==> src/rtl/run_length_detector.sv <==
// Serial run-length detector: flags RUN_LEN consecutive identical strobed samples.
// Optional detection counter built when RUN_DET_COUNT_EN is defined.
module run_length_detector #(
  parameter int unsigned RUN_LEN = 4,
  parameter int unsigned DCNT_W  = 8,
  localparam int unsigned CW     = $clog2(RUN_LEN + 1)
) (
  input  logic              clk,
  input  logic              reset,
  input  logic              clr,
  input  logic              en,
  input  logic              w,
  input  logic              mode,
  output logic              z,
  output logic              z_val,
  output logic              z_pulse,
  output logic [CW-1:0]     run_cnt,
  output logic              busy,
  output logic [DCNT_W-1:0] det_count
);

  localparam logic [1:0] IDLE = 2'd0;
  localparam logic [1:0] ZERO = 2'd1;
  localparam logic [1:0] ONE  = 2'd2;

  localparam logic [CW-1:0] RUN_MAX  = CW'(RUN_LEN);
  localparam logic [CW-1:0] RUN_PRE  = CW'(RUN_LEN - 1);
  localparam logic [CW-1:0] CNT_ONE  = CW'(1);

  logic [1:0]    state, state_n;
  logic [CW-1:0] cnt, cnt_n;
  logic          z_pulse_r, pulse_n;
  logic          run_pol;

  assign run_pol = (state == ONE);

  always_comb begin
    state_n = state;
    cnt_n   = cnt;
    pulse_n = 1'b0;
    if (en) begin
      if (state == IDLE || w != run_pol) begin
        state_n = w ? ONE : ZERO;
        cnt_n   = CNT_ONE;
      end else if (cnt == RUN_MAX) begin
        // Saturate in mode 0; start a fresh disjoint group in mode 1.
        cnt_n = mode ? CNT_ONE : RUN_MAX;
      end else begin
        cnt_n   = cnt + CNT_ONE;
        pulse_n = (cnt == RUN_PRE);
      end
    end
  end

  always_ff @(posedge clk) begin
    if (!reset) begin
      state     <= IDLE;
      cnt       <= '0;
      z_pulse_r <= 1'b0;
    end else if (clr) begin
      state     <= IDLE;
      cnt       <= '0;
      z_pulse_r <= 1'b0;
    end else begin
      state     <= state_n;
      cnt       <= cnt_n;
      z_pulse_r <= pulse_n;
    end
  end

`ifdef RUN_DET_COUNT_EN
  logic [DCNT_W-1:0] det_count_r;

  // Counts alongside the pulse register so det_count moves with z_pulse.
  always_ff @(posedge clk) begin
    if (!reset) begin
      det_count_r <= '0;
    end else if (!clr && pulse_n && det_count_r != '1) begin
      det_count_r <= det_count_r + DCNT_W'(1);
    end
  end

  assign det_count = det_count_r;
`else
  assign det_count = '0;
`endif

  assign z       = (state != IDLE) && (cnt == RUN_MAX);
  assign z_val   = run_pol;
  assign z_pulse = z_pulse_r;
  assign run_cnt = cnt;
  assign busy    = (state != IDLE);

endmodule

==> config.mk <==
export PLATFORM = asap7
export DESIGN_NAME = run_length_detector
export DESIGN_NICKNAME = d
export VERILOG_FILES = /design/src/rtl/run_length_detector.sv
export SDC_FILE = /design/constraint.sdc
export NUM_CORES = 1
export LEC_CHECK = 0
export BUFFER_PORTS_ARGS = -buffer_cell BUFx4_ASAP7_75t_R
export CAP_MARGIN = 30
export CORE_AREA = 2 2 6.1 6.3
export CORNER = WC
export DETAILED_ROUTE_END_ITERATION = 8
export DIE_AREA = 0 0 8.1 8.3
export PLACE_DENSITY = 0.65
export SETUP_SLACK_MARGIN = 10.0
export SLEW_MARGIN = 20
export SYNTH_ARGS = -nofsm -noshare
export SYNTH_HDL_FRONTEND = slang
export SYNTH_SLANG_ARGS = --single-unit
==> constraint.sdc <==
# times in ps, capacitances in fF
create_clock -name clk -period 720 [get_ports clk]
set_input_delay 108 -clock clk [delete_from_list [all_inputs] [get_ports clk]]
set_output_delay 108 -clock clk [all_outputs]
set_load 5 [all_outputs]
==> asap7_excerpts/config.mk <==
# From asap7/config.mk (excerpt)
# The design's config.mk overrides what is set with ?=.
export DONT_USE_CELLS          = *x1p*_ASAP7* *xp*_ASAP7*
export DONT_USE_CELLS          += SDF* ICG*
export PLACE_DENSITY ?= 0.60
export MIN_ROUTING_LAYER       ?= M2
export MIN_CLK_ROUTING_LAYER   ?= M4
export MAX_ROUTING_LAYER       ?= M7
==> asap7_excerpts/tech.lef <==
# From asap7/lef/asap7_tech_1x_201209.lef (excerpt)
LAYER M1
  TYPE ROUTING ;
  DIRECTION VERTICAL ;
  PITCH 0.036 ;
  WIDTH 0.018 ;
END M1
LAYER M2
  TYPE ROUTING ;
  DIRECTION HORIZONTAL ;
  WIDTH 0.018 ;
  PITCH 0.045 0.036 ;
END M2
LAYER M3
  TYPE ROUTING ;
  DIRECTION VERTICAL ;
  PITCH 0.036 ;
  WIDTH 0.018 ;
END M3
LAYER M4
  TYPE ROUTING ;
  DIRECTION HORIZONTAL ;
  PITCH 0.048 ;
  WIDTH 0.024 ;
END M4
LAYER M5
  TYPE ROUTING ;
  DIRECTION VERTICAL ;
  PITCH 0.048 ;
  WIDTH 0.024 ;
END M5
LAYER M6
  TYPE ROUTING ;
  DIRECTION HORIZONTAL ;
  PITCH 0.064 ;
  WIDTH 0.032 ;
END M6
LAYER M7
  TYPE ROUTING ;
  DIRECTION VERTICAL ;
  PITCH 0.064 ;
  WIDTH 0.032 ;
  TYPE ROUTING ;
  DIRECTION VERTICAL ;
END M7
# From asap7/lef/asap7sc7p5t_28_R_1x_220121a.lef (excerpt)
SITE asap7sc7p5t
  CLASS CORE ;
  SIZE 0.054 BY 0.270 ;
END asap7sc7p5t
==> asap7_excerpts/setRC.tcl <==
# From asap7/setRC.tcl (excerpt)
# kohm/um and fF/um, for estimates until the routed wires are extracted.
set_layer_rc -layer M2 -resistance 4.62311E-02 -capacitance 1.84542E-01
set_layer_rc -layer M3 -resistance 3.63251E-02 -capacitance 1.53955E-01
set_layer_rc -layer M4 -resistance 2.03083E-02 -capacitance 1.89434E-01
set_layer_rc -layer M5 -resistance 1.93005E-02 -capacitance 1.71593E-01
set_layer_rc -layer M6 -resistance 1.18619E-02 -capacitance 1.76146E-01
set_layer_rc -layer M7 -resistance 1.25311E-02 -capacitance 1.47030E-01
set_wire_rc -signal -resistance 3.23151E-02 -capacitance 1.73323E-01
set_wire_rc -clock -resistance 5.13971E-02 -capacitance 1.44549E-01
==> asap7_excerpts/cells.lib <==
/* An excerpt, not the whole library; the values are those that the flow read. Cells: for some kinds
   of gate, the type with the most total area after synthesis of the first run. It also covers part
   of the worst setup path after layout of the first run. Some of that path's arcs have their delay
   table, with only the index points near the path's slews and loads. The other tables are samples,
   cut to their first index points. All files have the units and conditions of the first. Everything
   else is left out. */
/* asap7/lib/NLDM/asap7sc7p5t_INVBUF_RVT_SS_nldm_220122.lib.gz */
library (asap7sc7p5t_INVBUF_RVT_SS_nldm_211120) {
  delay_model : table_lookup;
  capacitive_load_unit (1,ff);
  leakage_power_unit : "1pW";
  time_unit : "1ps";
  voltage_unit : "1V";
  nom_temperature : 100;
  nom_voltage : 0.63;
  operating_conditions (PVT_0P63V_100C) {
    process : 1;
    temperature : 100;
    voltage : 0.63;
  }
  lu_table_template (delay_template_7x7_x1) {
    variable_1 : input_net_transition;
    variable_2 : total_output_net_capacitance;
  }
  power_lut_template (power_template_7x7_x1) {
    variable_1 : input_transition_time;
    variable_2 : total_output_net_capacitance;
  }
  cell (BUFx2_ASAP7_75t_R) {
    area : 0.0729;
    leakage_power () {
      value : 1885.9;
    }
    pin (Y) {
      direction : output;
      function : "A";
      internal_power () {
        related_pin : "A";
        rise_power (power_template_7x7_x1) {
          index_1 ("5, 10");
          index_2 ("1.44, 2.88, 5.76");
          values ( \
            "0.136934, 0.143171, 0.148052", \
            "0.135041, 0.141069, 0.146002" \
          );
        }
      }
    }
    pin (A) {
      direction : input;
      capacitance : 0.5065;
    }
  }
  cell (BUFx4_ASAP7_75t_R) {
    area : 0.10206;
    pin (Y) {
      direction : output;
      function : "A";
      timing () {
        related_pin : "A";
        timing_sense : positive_unate;
        timing_type : combinational;
        cell_rise (delay_template_7x7_x1) {
          index_1 ("10, 20, 40, 80");
          index_2 ("2.88, 5.76, 11.52");
          values ( \
            "35.2431, 41.2353, 51.5408", \
            "38.878, 44.8562, 55.1494", \
            "46.5593, 52.5005, 62.7893", \
            "59.8078, 65.8752, 76.1721" \
          );
        }
      }
    }
    pin (A) {
      direction : input;
      capacitance : 0.511385;
    }
  }
  cell (INVx1_ASAP7_75t_R) {
    area : 0.04374;
    leakage_power () {
      value : 707.158;
    }
    pin (Y) {
      direction : output;
      function : "!A";
    }
    pin (A) {
      direction : input;
      capacitance : 0.578766;
    }
  }
}
/* asap7/lib/NLDM/asap7sc7p5t_SEQ_RVT_SS_nldm_220123.lib */
library (asap7sc7p5t_SEQ_RVT_SS_nldm_220123) {
  lu_table_template (delay_template_7x7) {
    variable_1 : input_net_transition;
    variable_2 : total_output_net_capacitance;
  }
  power_lut_template (passive_power_template_7x1) {
    variable_1 : input_transition_time;
  }
  cell (DFFHQNx1_ASAP7_75t_R) {
    area : 0.2916;
    leakage_power () {
      value : 3148.24;
    }
    pin (QN) {
      direction : output;
      function : "IQN";
      timing () {
        related_pin : "CLK";
        timing_sense : non_unate;
        timing_type : rising_edge;
        cell_fall (delay_template_7x7) {
          index_1 ("10, 20");
          index_2 ("1.44, 2.88, 5.76");
          values ( \
            "79.0601, 92.1511, 111.196", \
            "82.6789, 95.7604, 114.813" \
          );
        }
      }
    }
    pin (CLK) {
      direction : input;
      capacitance : 0.446638;
      internal_power () {
        when : "(!D * !QN)";
        fall_power (passive_power_template_7x1) {
          index_1 ("5, 10, 20");
          values ( \
            "0.451302, 0.449199, 0.445102" \
          );
        }
      }
    }
    pin (D) {
      direction : input;
      capacitance : 0.524726;
    }
    ff (IQN,IQNN) {
      clocked_on : "CLK";
      next_state : "!D";
    }
  }
}
/* asap7/lib/NLDM/asap7sc7p5t_SIMPLE_RVT_SS_nldm_211120.lib.gz */
library (asap7sc7p5t_SIMPLE_RVT_SS_nldm_211120) {
  lu_table_template (delay_template_7x7_x1) {
    variable_1 : input_net_transition;
    variable_2 : total_output_net_capacitance;
  }
  cell (AND4x1_ASAP7_75t_R) {
    area : 0.10206;
    pin (Y) {
      direction : output;
      function : "(A * B * C * D)";
      timing () {
        related_pin : "D";
        timing_sense : positive_unate;
        timing_type : combinational;
        cell_rise (delay_template_7x7_x1) {
          index_1 ("20, 40, 80");
          index_2 ("0.72, 1.44");
          values ( \
            "46.4281, 52.9465", \
            "49.7909, 56.275", \
            "55.1889, 61.8948" \
          );
        }
      }
    }
    pin (A) {
      direction : input;
      capacitance : 0.553061;
    }
    pin (B) {
      direction : input;
      capacitance : 0.510941;
    }
    pin (C) {
      direction : input;
      capacitance : 0.507309;
    }
    pin (D) {
      direction : input;
      capacitance : 0.526481;
    }
  }
  cell (NAND2x1_ASAP7_75t_R) {
    area : 0.08748;
    leakage_power () {
      value : 1019.9;
    }
    pin (Y) {
      direction : output;
      function : "(!A) + (!B)";
      timing () {
        related_pin : "A";
        timing_sense : negative_unate;
        timing_type : combinational;
        cell_rise (delay_template_7x7_x1) {
          index_1 ("20, 40, 80");
          index_2 ("0.72, 1.44");
          values ( \
            "20.3222, 25.1208", \
            "27.0473, 32.5429", \
            "36.5192, 44.0199" \
          );
        }
      }
    }
    pin (A) {
      direction : input;
      capacitance : 0.924899;
    }
    pin (B) {
      direction : input;
      capacitance : 0.924444;
    }
  }
}
=== Use of the excerpt's cells after synthesis of the first run ===
{| class="wikitable"
|+ Instances and area
! library cell !! count !! area (um2)
|-
| DFFHQNx1 || 6 || 1.750
|-
| BUFx2 || 9 || 0.656
|-
| INVx1 || 8 || 0.350
|-
| NAND2x1 || 4 || 0.350
|-
| AND4x1 || 1 || 0.102
|-
| other types (18) || 28 || 2.843
|-
| all cells || 56 || 6.051
|}

=== Worst setup path after layout of the first run, arc by arc ===
Extracted parasitics: loads include the wires, and delays are computed at the effective capacitance, not at the whole load.

* Kind: register to output
* Launch clock arrival: 52.3 ps

{| class="wikitable"
|+ Arcs
! library cell !! arc !! edge in and out !! wire delay to the input (ps) !! input transition (ps) !! output load (fF) !! arc delay (ps) !! arrival at the output (ps)
|-
| DFFHQNx1 || CLK -> QN || rise -> fall || 0.0 || 19.7 || 5.17 || 110.6 || 162.9
|-
| NAND2x1 || A -> Y || fall -> rise || 0.2 || 79.0 || 1.12 || 40.4 || 203.5
|-
| AND4x1 || D -> Y || rise -> rise || 0.1 || 42.6 || 0.59 || 48.9 || 252.6
|-
| BUFx4 || A -> Y || rise -> rise || 0.0 || 22.5 || 5.25 || 44.5 || 297.1
|}

* Arrival time: 297.7 ps
* Data required time: 612.0 ps
* Path slack: 314.3 ps

==> impl_results.md, run 1 <==
* DR WL/cell at 1.281 um
* Setup TNS at 0 ps
* First-pass GRT wire length at around 210 um
* NumNets Final at between 70 and 80
* Yosys warning total at 1
* Final Skew at approximately 3.2 ps
* Overflow left after global routing at 0
* GRT Total Usage at 2.506%
* Detailed-router iteration count before antenna repair at 2
* WL final at 123 um
* Reg clk slew, reported paths at 20 ps
* CP max FO at 7
* P&R area growth vs syn at 26.26%
* Die ar. at ~67 um^2
* Io pins at 21
* Worst min-delay path category: reg -> reg
* Startpoint Class: flip-flop
* Clk root buf: BUFx2
* M2 WL at between 40 and 50 um
* Max-Cap Viols at 0
* Post-CTS resize count at 0
* Core ar. at about 16 um^2
* Tcrit/Tclk final at a little under three fifths
* Net Sw Frac at between 20% and 30%
* Pins over their slew limit at 0
* Post-synthesis simple-gate area fraction at 28.19%
* Rel. slew slack at between 60% and 70%
* Detail Route M3 WL at 51 um
* Largest family of logic cells by synthesized area: simple AND/OR/NAND/NOR gates
* Sw Pwr at between 5 and 6 uW
* DR WL M4 at 16 um
* CTS Buf Count at 3
* Post-layout util at a little under half
* Initial core utilization at roughly 37%
* Post-synthesis adder-cell area fraction at 0%
* CTS max path bufs at 2
* Total vias in the final route at 415
* Final Hold Vio Count at 0
* I/O Buffers at 12
* Row count at 15
* Final worst path period need at approximately 410 ps
* Slowest cell on the critical path: DFFHQNx1
* Sequential share of power at 45.8%
* Leakage at between 100 and 150 nW
* Residual DRC count at 0
* Count of cell types in the netlist at 23
* Detail Placement HPWL at roughly 110 um
* Clk sinks at 6
* Kind of cell adding the most delay to the critical path: flip-flops
* Largest net degree at the start of global routing at 10
* Routability Congestion at 0.4797
* XOR/XNOR Fraction of Synth Area at 0%
* Mapped Avg Cell Area at 0.1081 um^2
* Worst Tran Pin Value at ~100 ps
* Mapped Area at 6.051 um^2
* Seq/Total Area, Yosys at between 20% and 30%
* Die X at 8.100 um
* Die height at slightly above 8 um
* Status: complete, no violations
* DRT iter0 DRCs at 9
* Final setup violation count at 0
* RSZ-0062 raised after global routing: no
* Vias/cell at around 4.3
* Seq cells post-synth at 6
* Worst Path Required at 612 ps
* Clk pwr share at ~33%
* Crit. End Element: primary output
* Critical-path cell list: NAND2x1, AND4x1, BUFx4
* Syn Inst Count at 56
* Max Freq at 2465 MHz
* Fill count at 96
* Post-synthesis compound-gate area fraction at 18.31%
* Worst vdd ir at between 0.6 and 0.7 mV
* Number of global-route vias before repair at 473
* Arrival time at the worst endpoint at 298 ps
* Critical path class: reg -> out
* H-Tree Depth at 1
* Post-CTS setup repair buffer count at 0
* Logic pwr share at a little over a fifth
* CTS tree: done
* Hold_buf cts at 0
* Largest stage delay on the critical path at ~110 ps
* Routed Antenna Nets at 0
* Worst-Skew Late Latency at around 52 ps
* Share of layout cells above drive strength 1 at 39.39%
* Diode count at 0
* Int Power at between 10 and 15 uW
* Power per cell area at roughly 2400 nW/um^2
* Worst Path Buf+Inv at 1
[routing by layer]
| metal | GRT usage, % | share of wire [%] | vias up |
|---|---|---|---|
| M1 | - | - | 184 |
| M2 | 4.512 | 38 | 193 |
| M3 | 4.503 | 41 | 24 |
| M4 | 2.340 | 13 | 14 |
| M5 | 1.058 | 5.7 | 0 |
| M6 | 0 | 0 | 0 |
| M7 | 0 | 0 | - |
[synthesized netlist by cell type]
cell      n  area [um^2]
OR3x1     1      0.08748
OA21x2    2       0.2041
TIELOx1   1      0.04374
AND4x2    1       0.1166
NOR2x1    3       0.2624
AO21x1    2       0.1750
AND2x4    1       0.1458
BUFx2     9       0.6561
AND3x1    3       0.2624
AND4x1    1       0.1021
DFFHQNx1  6        1.750
AND5x1    1       0.1166
INVx2     1      0.05832
OA22x2    1       0.1458
OA211x2   2       0.2333
OAI21x1   1       0.1166
NAND2x1   4       0.3499
AO32x1    1       0.1166
BUFx3     1      0.08748
AOI21x1   1       0.1166
AND2x2    3       0.2624
INVx1     8       0.3499
BUFx6f    2       0.2916
[final timing paths]
kind | slack, ps | endpoint | cells past startpoint | start
max | 314 | z | 3 | state[0]$_SDFFE_PP0P_
min | 105 | state[1]$_SDFFE_PP0P_ | 2 | state[1]$_SDFFE_PP0P_
max reg2reg | 411 | run_cnt[2]$_SDFFE_PP0P_ | 4 | state[0]$_SDFFE_PP0P_
min reg2reg | 105 | state[1]$_SDFFE_PP0P_ | 2 | state[1]$_SDFFE_PP0P_
[metrics by stage]
step           total power, mW  area, um^2  hold slack, ps  worst slack (ps)  instances
2_1_floorplan          0.01219       6.357           101.3             349.6         63
3_3_place_gp           0.01239       7.421           105.8             373.4         93
3_5_place_dp           0.01239       7.421           105.4             372.9         93
4_1_cts                0.01822       7.640           105.8             312.2         96
5_1_grt                0.01876       7.640           110.7             300.9         96
6_report               0.01808       7.640           105.0             314.3         96
[flip-flops by register name (all words and copies together) (netlist names)]
signal / cells
run_cnt: 3
z_pulse: 1
state: 2
[placed cells by master (no fill, tap or decap), drive strengths merged, types with 2 or more instances in the layout]
cell type  instances
OA21               2
OA211              2
TIELO              8
INV                9
NAND2              4
NOR2               3
AO21               2
BUF               15
AND3               3
AND2               4
AND4               2
DFFHQN             6
[tightest hold or removal path: stages (launching register included)]
cell,delay [ps]
DFFHQNx1,81
AO21x1,30
AOI21x1,13
[layout make-up]
class	count	area (um^2)	share of cell area, %
multi-input cells	28	2.814	36.83
repair buffers	12	1.225	16.03
clock buffers	3	0.2187	2.863
tie cells	8	0.3499	4.580
flip-flops and latches	6	1.750	22.90
inverters	9	0.4082	5.344
well taps	30	0.8748	11.45
[logic make-up after synthesis]
family / count (synthesis)
DFF: 6
other: 1
and+or+nand+nor: 18
buffers and inverters: 21
AOI/OAI and AO/OA: 10
[power groups by stage]
stage / logic [mW] / clock network, mW / registers [mW]
final: 0.00390 / 0.00590 / 0.00828
after global routing: 0.00409 / 0.00638 / 0.00829
after floorplan: 0.00372 / 0 / 0.00847
after detailed placement: 0.00389 / 0 / 0.00850
after global placement: 0.00388 / 0 / 0.00850
after CTS: 0.00389 / 0.00605 / 0.00828
No activity file was read; power rests on OpenSTA's default activity.
==> run 2: changes to the inputs <==
clock period = 380 ps   (was 720 ps; I/O delays follow)
==> run 2 against run 1 <==
  * Design area unchanged
  * Sequential power up 90%
  * Clock power is 90% higher
  * First-iteration DRC count rose by 78%
  * Core utilization unchanged
  * Total power is 90% higher
  * Critical path type unchanged
  * Sequential share of layout area unchanged
  * Largest power group unchanged
  * Count of clock-buffer cells in the layout unchanged
  * Non-clock buffer count stayed put
==> impl_results.md, run 2 (synthesis gave the netlist of run 1 again) <==
* Status: complete, no violations
* Hold slack at just under 60 ps
* Die ar. at a little under 70 um^2
* Initial core utilization at 37.39%
* Max Freq at ~2800 MHz
* I/O Buffers at 12
* CTS max path bufs at 2
* Overflow left after global routing at 0
* GRT Total Usage at approximately 2.5%
* Core ar. at about 16 um^2
* Vias/cell at 4.677
* Row count at 15
* CTS tree: done
* Arrival time at the worst endpoint at around 300 ps
* Die X at roughly 8.1 um
* Hold_buf cts at 0
* Worst-Skew Late Latency at roughly 52 ps
* Final setup violation count at 0
* CTS Buf Count at 3
* Final worst path period need at approximately 360 ps
* Share of layout cells above drive strength 1 at 39.39%
* Rel. slew slack at between 60% and 70%
* Critical path class: reg -> out
* Worst Tran Pin Value at about 100 ps
* Die height at roughly 8.3 um
* Max-Cap Viols at 0
* Post-CTS setup repair buffer count at 0
* Worst Path Required at approximately 320 ps
* P&R area growth vs syn at 26.26%
* RR Startpoint: state[0]$_SDFFE_PP0P_
* Leakage at slightly above 100 nW
* Worst min-delay path category: in -> reg
* Min-delay src: w
* Total vias in the final route at ~450
* Largest net degree at the start of global routing at 10
* Routability Congestion at 0.4927
* Pins over their slew limit at 0
* Detail Placement HPWL at approximately 110 um
* Reg clk slew, reported paths at just under 20 ps
* Inst Count DP at 93
* Io pins at 21
* Crit. End Element: primary output
* Worst vdd ir at 1.344 mV
* Startpoint Class: flip-flop
* Routed Antenna Nets at 0
* Final Skew at between 2 and 3 ps
* Number of global-route vias before repair at ~430
* H-Tree Depth at 1
* DRT iter0 DRCs at 16
* Worst Setup SP: state[0]$_SDFFE_PP0P_
* Most frequent cells in the layout: 12 x BUFx4, 8 x INVx1, 8 x TIELOx1
* Clk sinks at 6
* CP max FO at 7
* Post-CTS resize count at 0
* Final Hold Vio Count at 0
* WL final at roughly 130 um
* Residual DRC count at 0
* Clk root buf: BUFx2
* Diode count at 0
* First-pass GRT wire length at just over 200 um
* Fin cells at 96
* Max reg flops at 3
* Tcrit/Tclk final at between 90% and 100%
* NumNets Final at 74
* RSZ-0062 raised after global routing: no
* Detailed-router iteration count before antenna repair at 2
* DR WL/cell at about 1.3 um
* Most common cell after layout, fill and taps aside: BUFx4
* Power per cell area at 4484 nW/um^2
* Setup TNS at 0 ps
run 2: cell counts in the layout (fill, tap and decap cells not counted):
Identical to the previous run, type by type.
run 2: worst max-delay path: stages, from the launching register on:
cell,delay [ps]
DFFHQNx1,111
NAND2x1,43
AND4x1,49
BUFx4,44
run 2: metal layers:
metal / vias up / GRT usage, % / wire length [um]
M6: 0 / 0 / 0
M7: - / 0 / 0
M2: 217 / 4.350 / 45
M1: 184 / - / -
M3: 34 / 4.318 / 51
M5: 0 / 1.058 / 9
M4: 14 / 2.579 / 20
run 2: final cells by class:
class	count	area [um^2]
fill	103	8.544
multi-input combinational	28	2.814
sequential	6	1.750
timing repair buffer	12	1.225
tap	30	0.8748
inverter	9	0.4082
tie	8	0.3499
clock buffer	3	0.2187
run 2: final timing paths:
path | endpoint | slack, ps | cells past startpoint
max reg2reg | run_cnt[2]$_SDFFE_PP0P_ | 73 | 4
max | z | 23 | 3
min reg2reg | state[1]$_SDFFE_PP0P_ | 107 | 2
min | state[1]$_SDFFE_PP0P_ | 59 | 3
run 2: power by group:
| part | switching [mW] | total [mW] | internal, mW |
|---|---|---|---|
| combinational | 0.00467 | 0.00735 | 0.00260 |
| clock | 0.00501 | 0.0112 | 0.00622 |
| sequential | 0.000492 | 0.0157 | 0.0152 |
run 2: through the flow:
step / instance area (um^2) / worst slack, ps / power [mW] / util (%)
after floorplan: 6.357 / 55.39 / 0.02301 / -
after global placement: 7.421 / 74.58 / 0.02337 / 45.86
after detailed placement: 7.421 / 70.02 / 0.02339 / 45.86
after CTS: 7.640 / 21.18 / 0.03437 / 47.21
after global routing: 7.640 / 14.00 / 0.03526 / 47.21
final: 7.640 / 22.90 / 0.03426 / 47.21
==> run 3: changes to the inputs <==
BUFFER_PORTS_ARGS = not set   (was -buffer_cell BUFx4_ASAP7_75t_R)
DONT_BUFFER_PORTS = 1   (was not set)
PLACE_DENSITY = not set   (was 0.65)
==> run 3 against run 2 <==
  * Clock skew rose by 0.26 ps
  * Sequential share of layout area rose by 3.5 points
  * Flip-flop and latch count did not move
  * Global-route usage fell by 0.11 points
  * Register-to-register slack got worse by 2 ps
  * Combinational power fell by 28%
  * Worst setup slack improved by 4.8 ps
  * Wire length fell by 2.4%
  * Clock power barely moved
  * Via count fell by 12%
  * Largest power group unchanged
  * Highest routed layer unchanged
==> impl_results.md, run 3 (synthesis gave the netlist of run 1 again) <==
* Worst-Skew Late Latency at between 50 and 60 ps
* Clk pwr share at 35.2%
* H-Tree Depth at 1
* NumNets Final at between 60 and 70
* Startpoint Class: flip-flop
* Tcrit/Tclk final at between 90% and 100%
* Clk sinks at 6
* Largest net degree at the start of global routing at 10
* Final worst path period need at roughly 350 ps
* Sw Pwr at ~9.6 uW
* Final Skew at approximately 3.1 ps
* Slowest cell on the critical path: DFFHQNx1
* Most frequent cells in the layout: 8 x INVx1, 8 x TIELOx1, 6 x BUFx2, 6 x DFFHQNx1, 4 x NAND2x1
* CTS max path bufs at 2
* Worst vdd ir at between 0.9 and 1 mV
* First-pass GRT wire length at between 150 and 200 um
* Worst min-delay path category: in -> reg
* Net Sw Frac at between 20 and 30%
* Arrival time at the worst endpoint at around 300 ps
* Die height at between 8 and 9 um
* Number of global-route vias before repair at 403
* CTS Buf Count at 3
* P&R area growth vs syn at 9.633%
* Max Freq at around 2800 MHz
* Crit. End Element: primary output
* Global-route M3 utilization at about 3.8%
* DP Area at between 6 and 7 um^2
* Post-CTS resize count at 0
* Detailed-router iteration count before antenna repair at 2
* CTS tree: done
* Final setup violation count at 0
* Final worst slack at between 20 and 30 ps
* Rel. slew slack at about two thirds
* Fin cells at 87
* Worst Path Required at approximately 320 ps
* GRT Total Usage at 2.360%
* RSZ-0062 raised after global routing: no
* M4 GRT Util at under 10%
* Clk root buf: BUFx2
* Routed Antenna Nets at 0
* Diode count at 0
* Max reg flops at 3
* Critical-path cell list: NAND2x1, AND4x1
* Reg clk slew, reported paths at ~20 ps
* Fin area at 6.634 um^2
* Io pins at 21
* Largest stage delay on the critical path at roughly 110 ps
* Worst Path Buf+Inv at 0
* Status: complete, no violations
* Int Power at 22.69 uW
* Overflow left after global routing at 0
* Die ar. at 67.23 um^2
* Hold_buf cts at 0
* Share of layout cells above drive strength 1 at roughly 30%
* Max-Cap Viols at 0
* Pre-CTS setup slack at roughly 71 ps
* Residual DRC count at 0
* Vias/cell at about 4.6
* Worst Tran Pin Value at approximately 100 ps
* Die X at approximately 8.1 um
* Busiest metal layer after global routing: M2
* I/O Buffers at 0
* Kind of cell adding the most delay to the critical path: simple AND/OR/NAND/NOR gates
* Pins over their slew limit at 0
* Post-CTS setup repair buffer count at 0
* Inst Count DP at 84
* GRT M2 Usage at under 10%
* DR WL/cell at approximately 1.4 um
* Power per cell area at 4878 nW/um^2
* WL final at about 120 um
* FF/Latch Area at 1.750 um^2
* Setup TNS at 0 ps
* Sequential share of power at around half
* Routability Congestion at slightly below 0.5
* CP max FO at 7
* Logic pwr share at roughly 16%
* Fill count at 94
* Multi-input logic area at between 2 and 3 um^2
* Critical path class: reg -> out
* DRT iter0 DRCs at 13
* Core ar. at around 16 um^2
* Leakage at 73.42 nW
* Detail Placement HPWL at 104.5 um
* Total vias in the final route at 396
* Final Hold Vio Count at 0
* Row count at 15
* Initial core utilization at a little under two fifths
## run 3: cell types whose count changed in the layout (fill, tap and decap cells not counted), sizes merged
cell,change
BUF,-9
## run 3: worst paths after layout
| kind | cells past startpoint | end | slack [ps] | startpoint |
|---|---|---|---|---|
| max | 2 | z | 28 | state[0]$_SDFFE_PP0P_ |
| min | 2 | state[1]$_SDFFE_PP0P_ | 14 | w |
| max reg2reg | 4 | run_cnt[2]$_SDFFE_PP0P_ | 71 | state[0]$_SDFFE_PP0P_ |
| min reg2reg | 2 | state[1]$_SDFFE_PP0P_ | 106 | state[1]$_SDFFE_PP0P_ |
## run 3: metrics by stage
step / util [%] / power, mW / hold WS, ps
CTS: 40.99 / 0.03251 / 13.15
global placement: 39.64 / 0.02135 / 73.09
global route: 40.99 / 0.03343 / 13.37
detailed placement: 39.64 / 0.02134 / 73.09
finish: 40.99 / 0.03236 / 14.11
floorplan: - / 0.02301 / 70.73
## run 3: worst reg2reg max path: stages, from the launching register on
cell and delay (ps):
DFFHQNx1 114, AND2x4 41, AO32x1 48, AND4x2 55, OA21x2 31
## run 3: routing by layer
| layer | routed length (um) | up-vias |
|---|---|---|
| M3 | 49 | 31 |
| M5 | 7 | 0 |
| M2 | 43 | 187 |
| M7 | 0 | - |
| M6 | 0 | 0 |
| M1 | - | 166 |
| M4 | 23 | 12 |
## run 3: power groups by stage
stage / clock network (mW) / logic (mW) / registers [mW]
2_1_floorplan: 0 / 0.00698 / 0.0160
3_3_place_gp: 0 / 0.00527 / 0.0161
3_5_place_dp: 0 / 0.00525 / 0.0161
4_1_cts: 0.0116 / 0.00526 / 0.0157
5_1_grt: 0.0122 / 0.00556 / 0.0157
6_report: 0.0114 / 0.00530 / 0.0157
## run 3: area by class of cell
cell class              instances  area share (%)
multi-input cells              28           42.42
flip-flops and latches          6           26.37
well taps                      30           13.19
inverters                       9           6.154
tie cells                       8           5.275
clock buffers                   3           3.297
repair buffers                  3           3.297
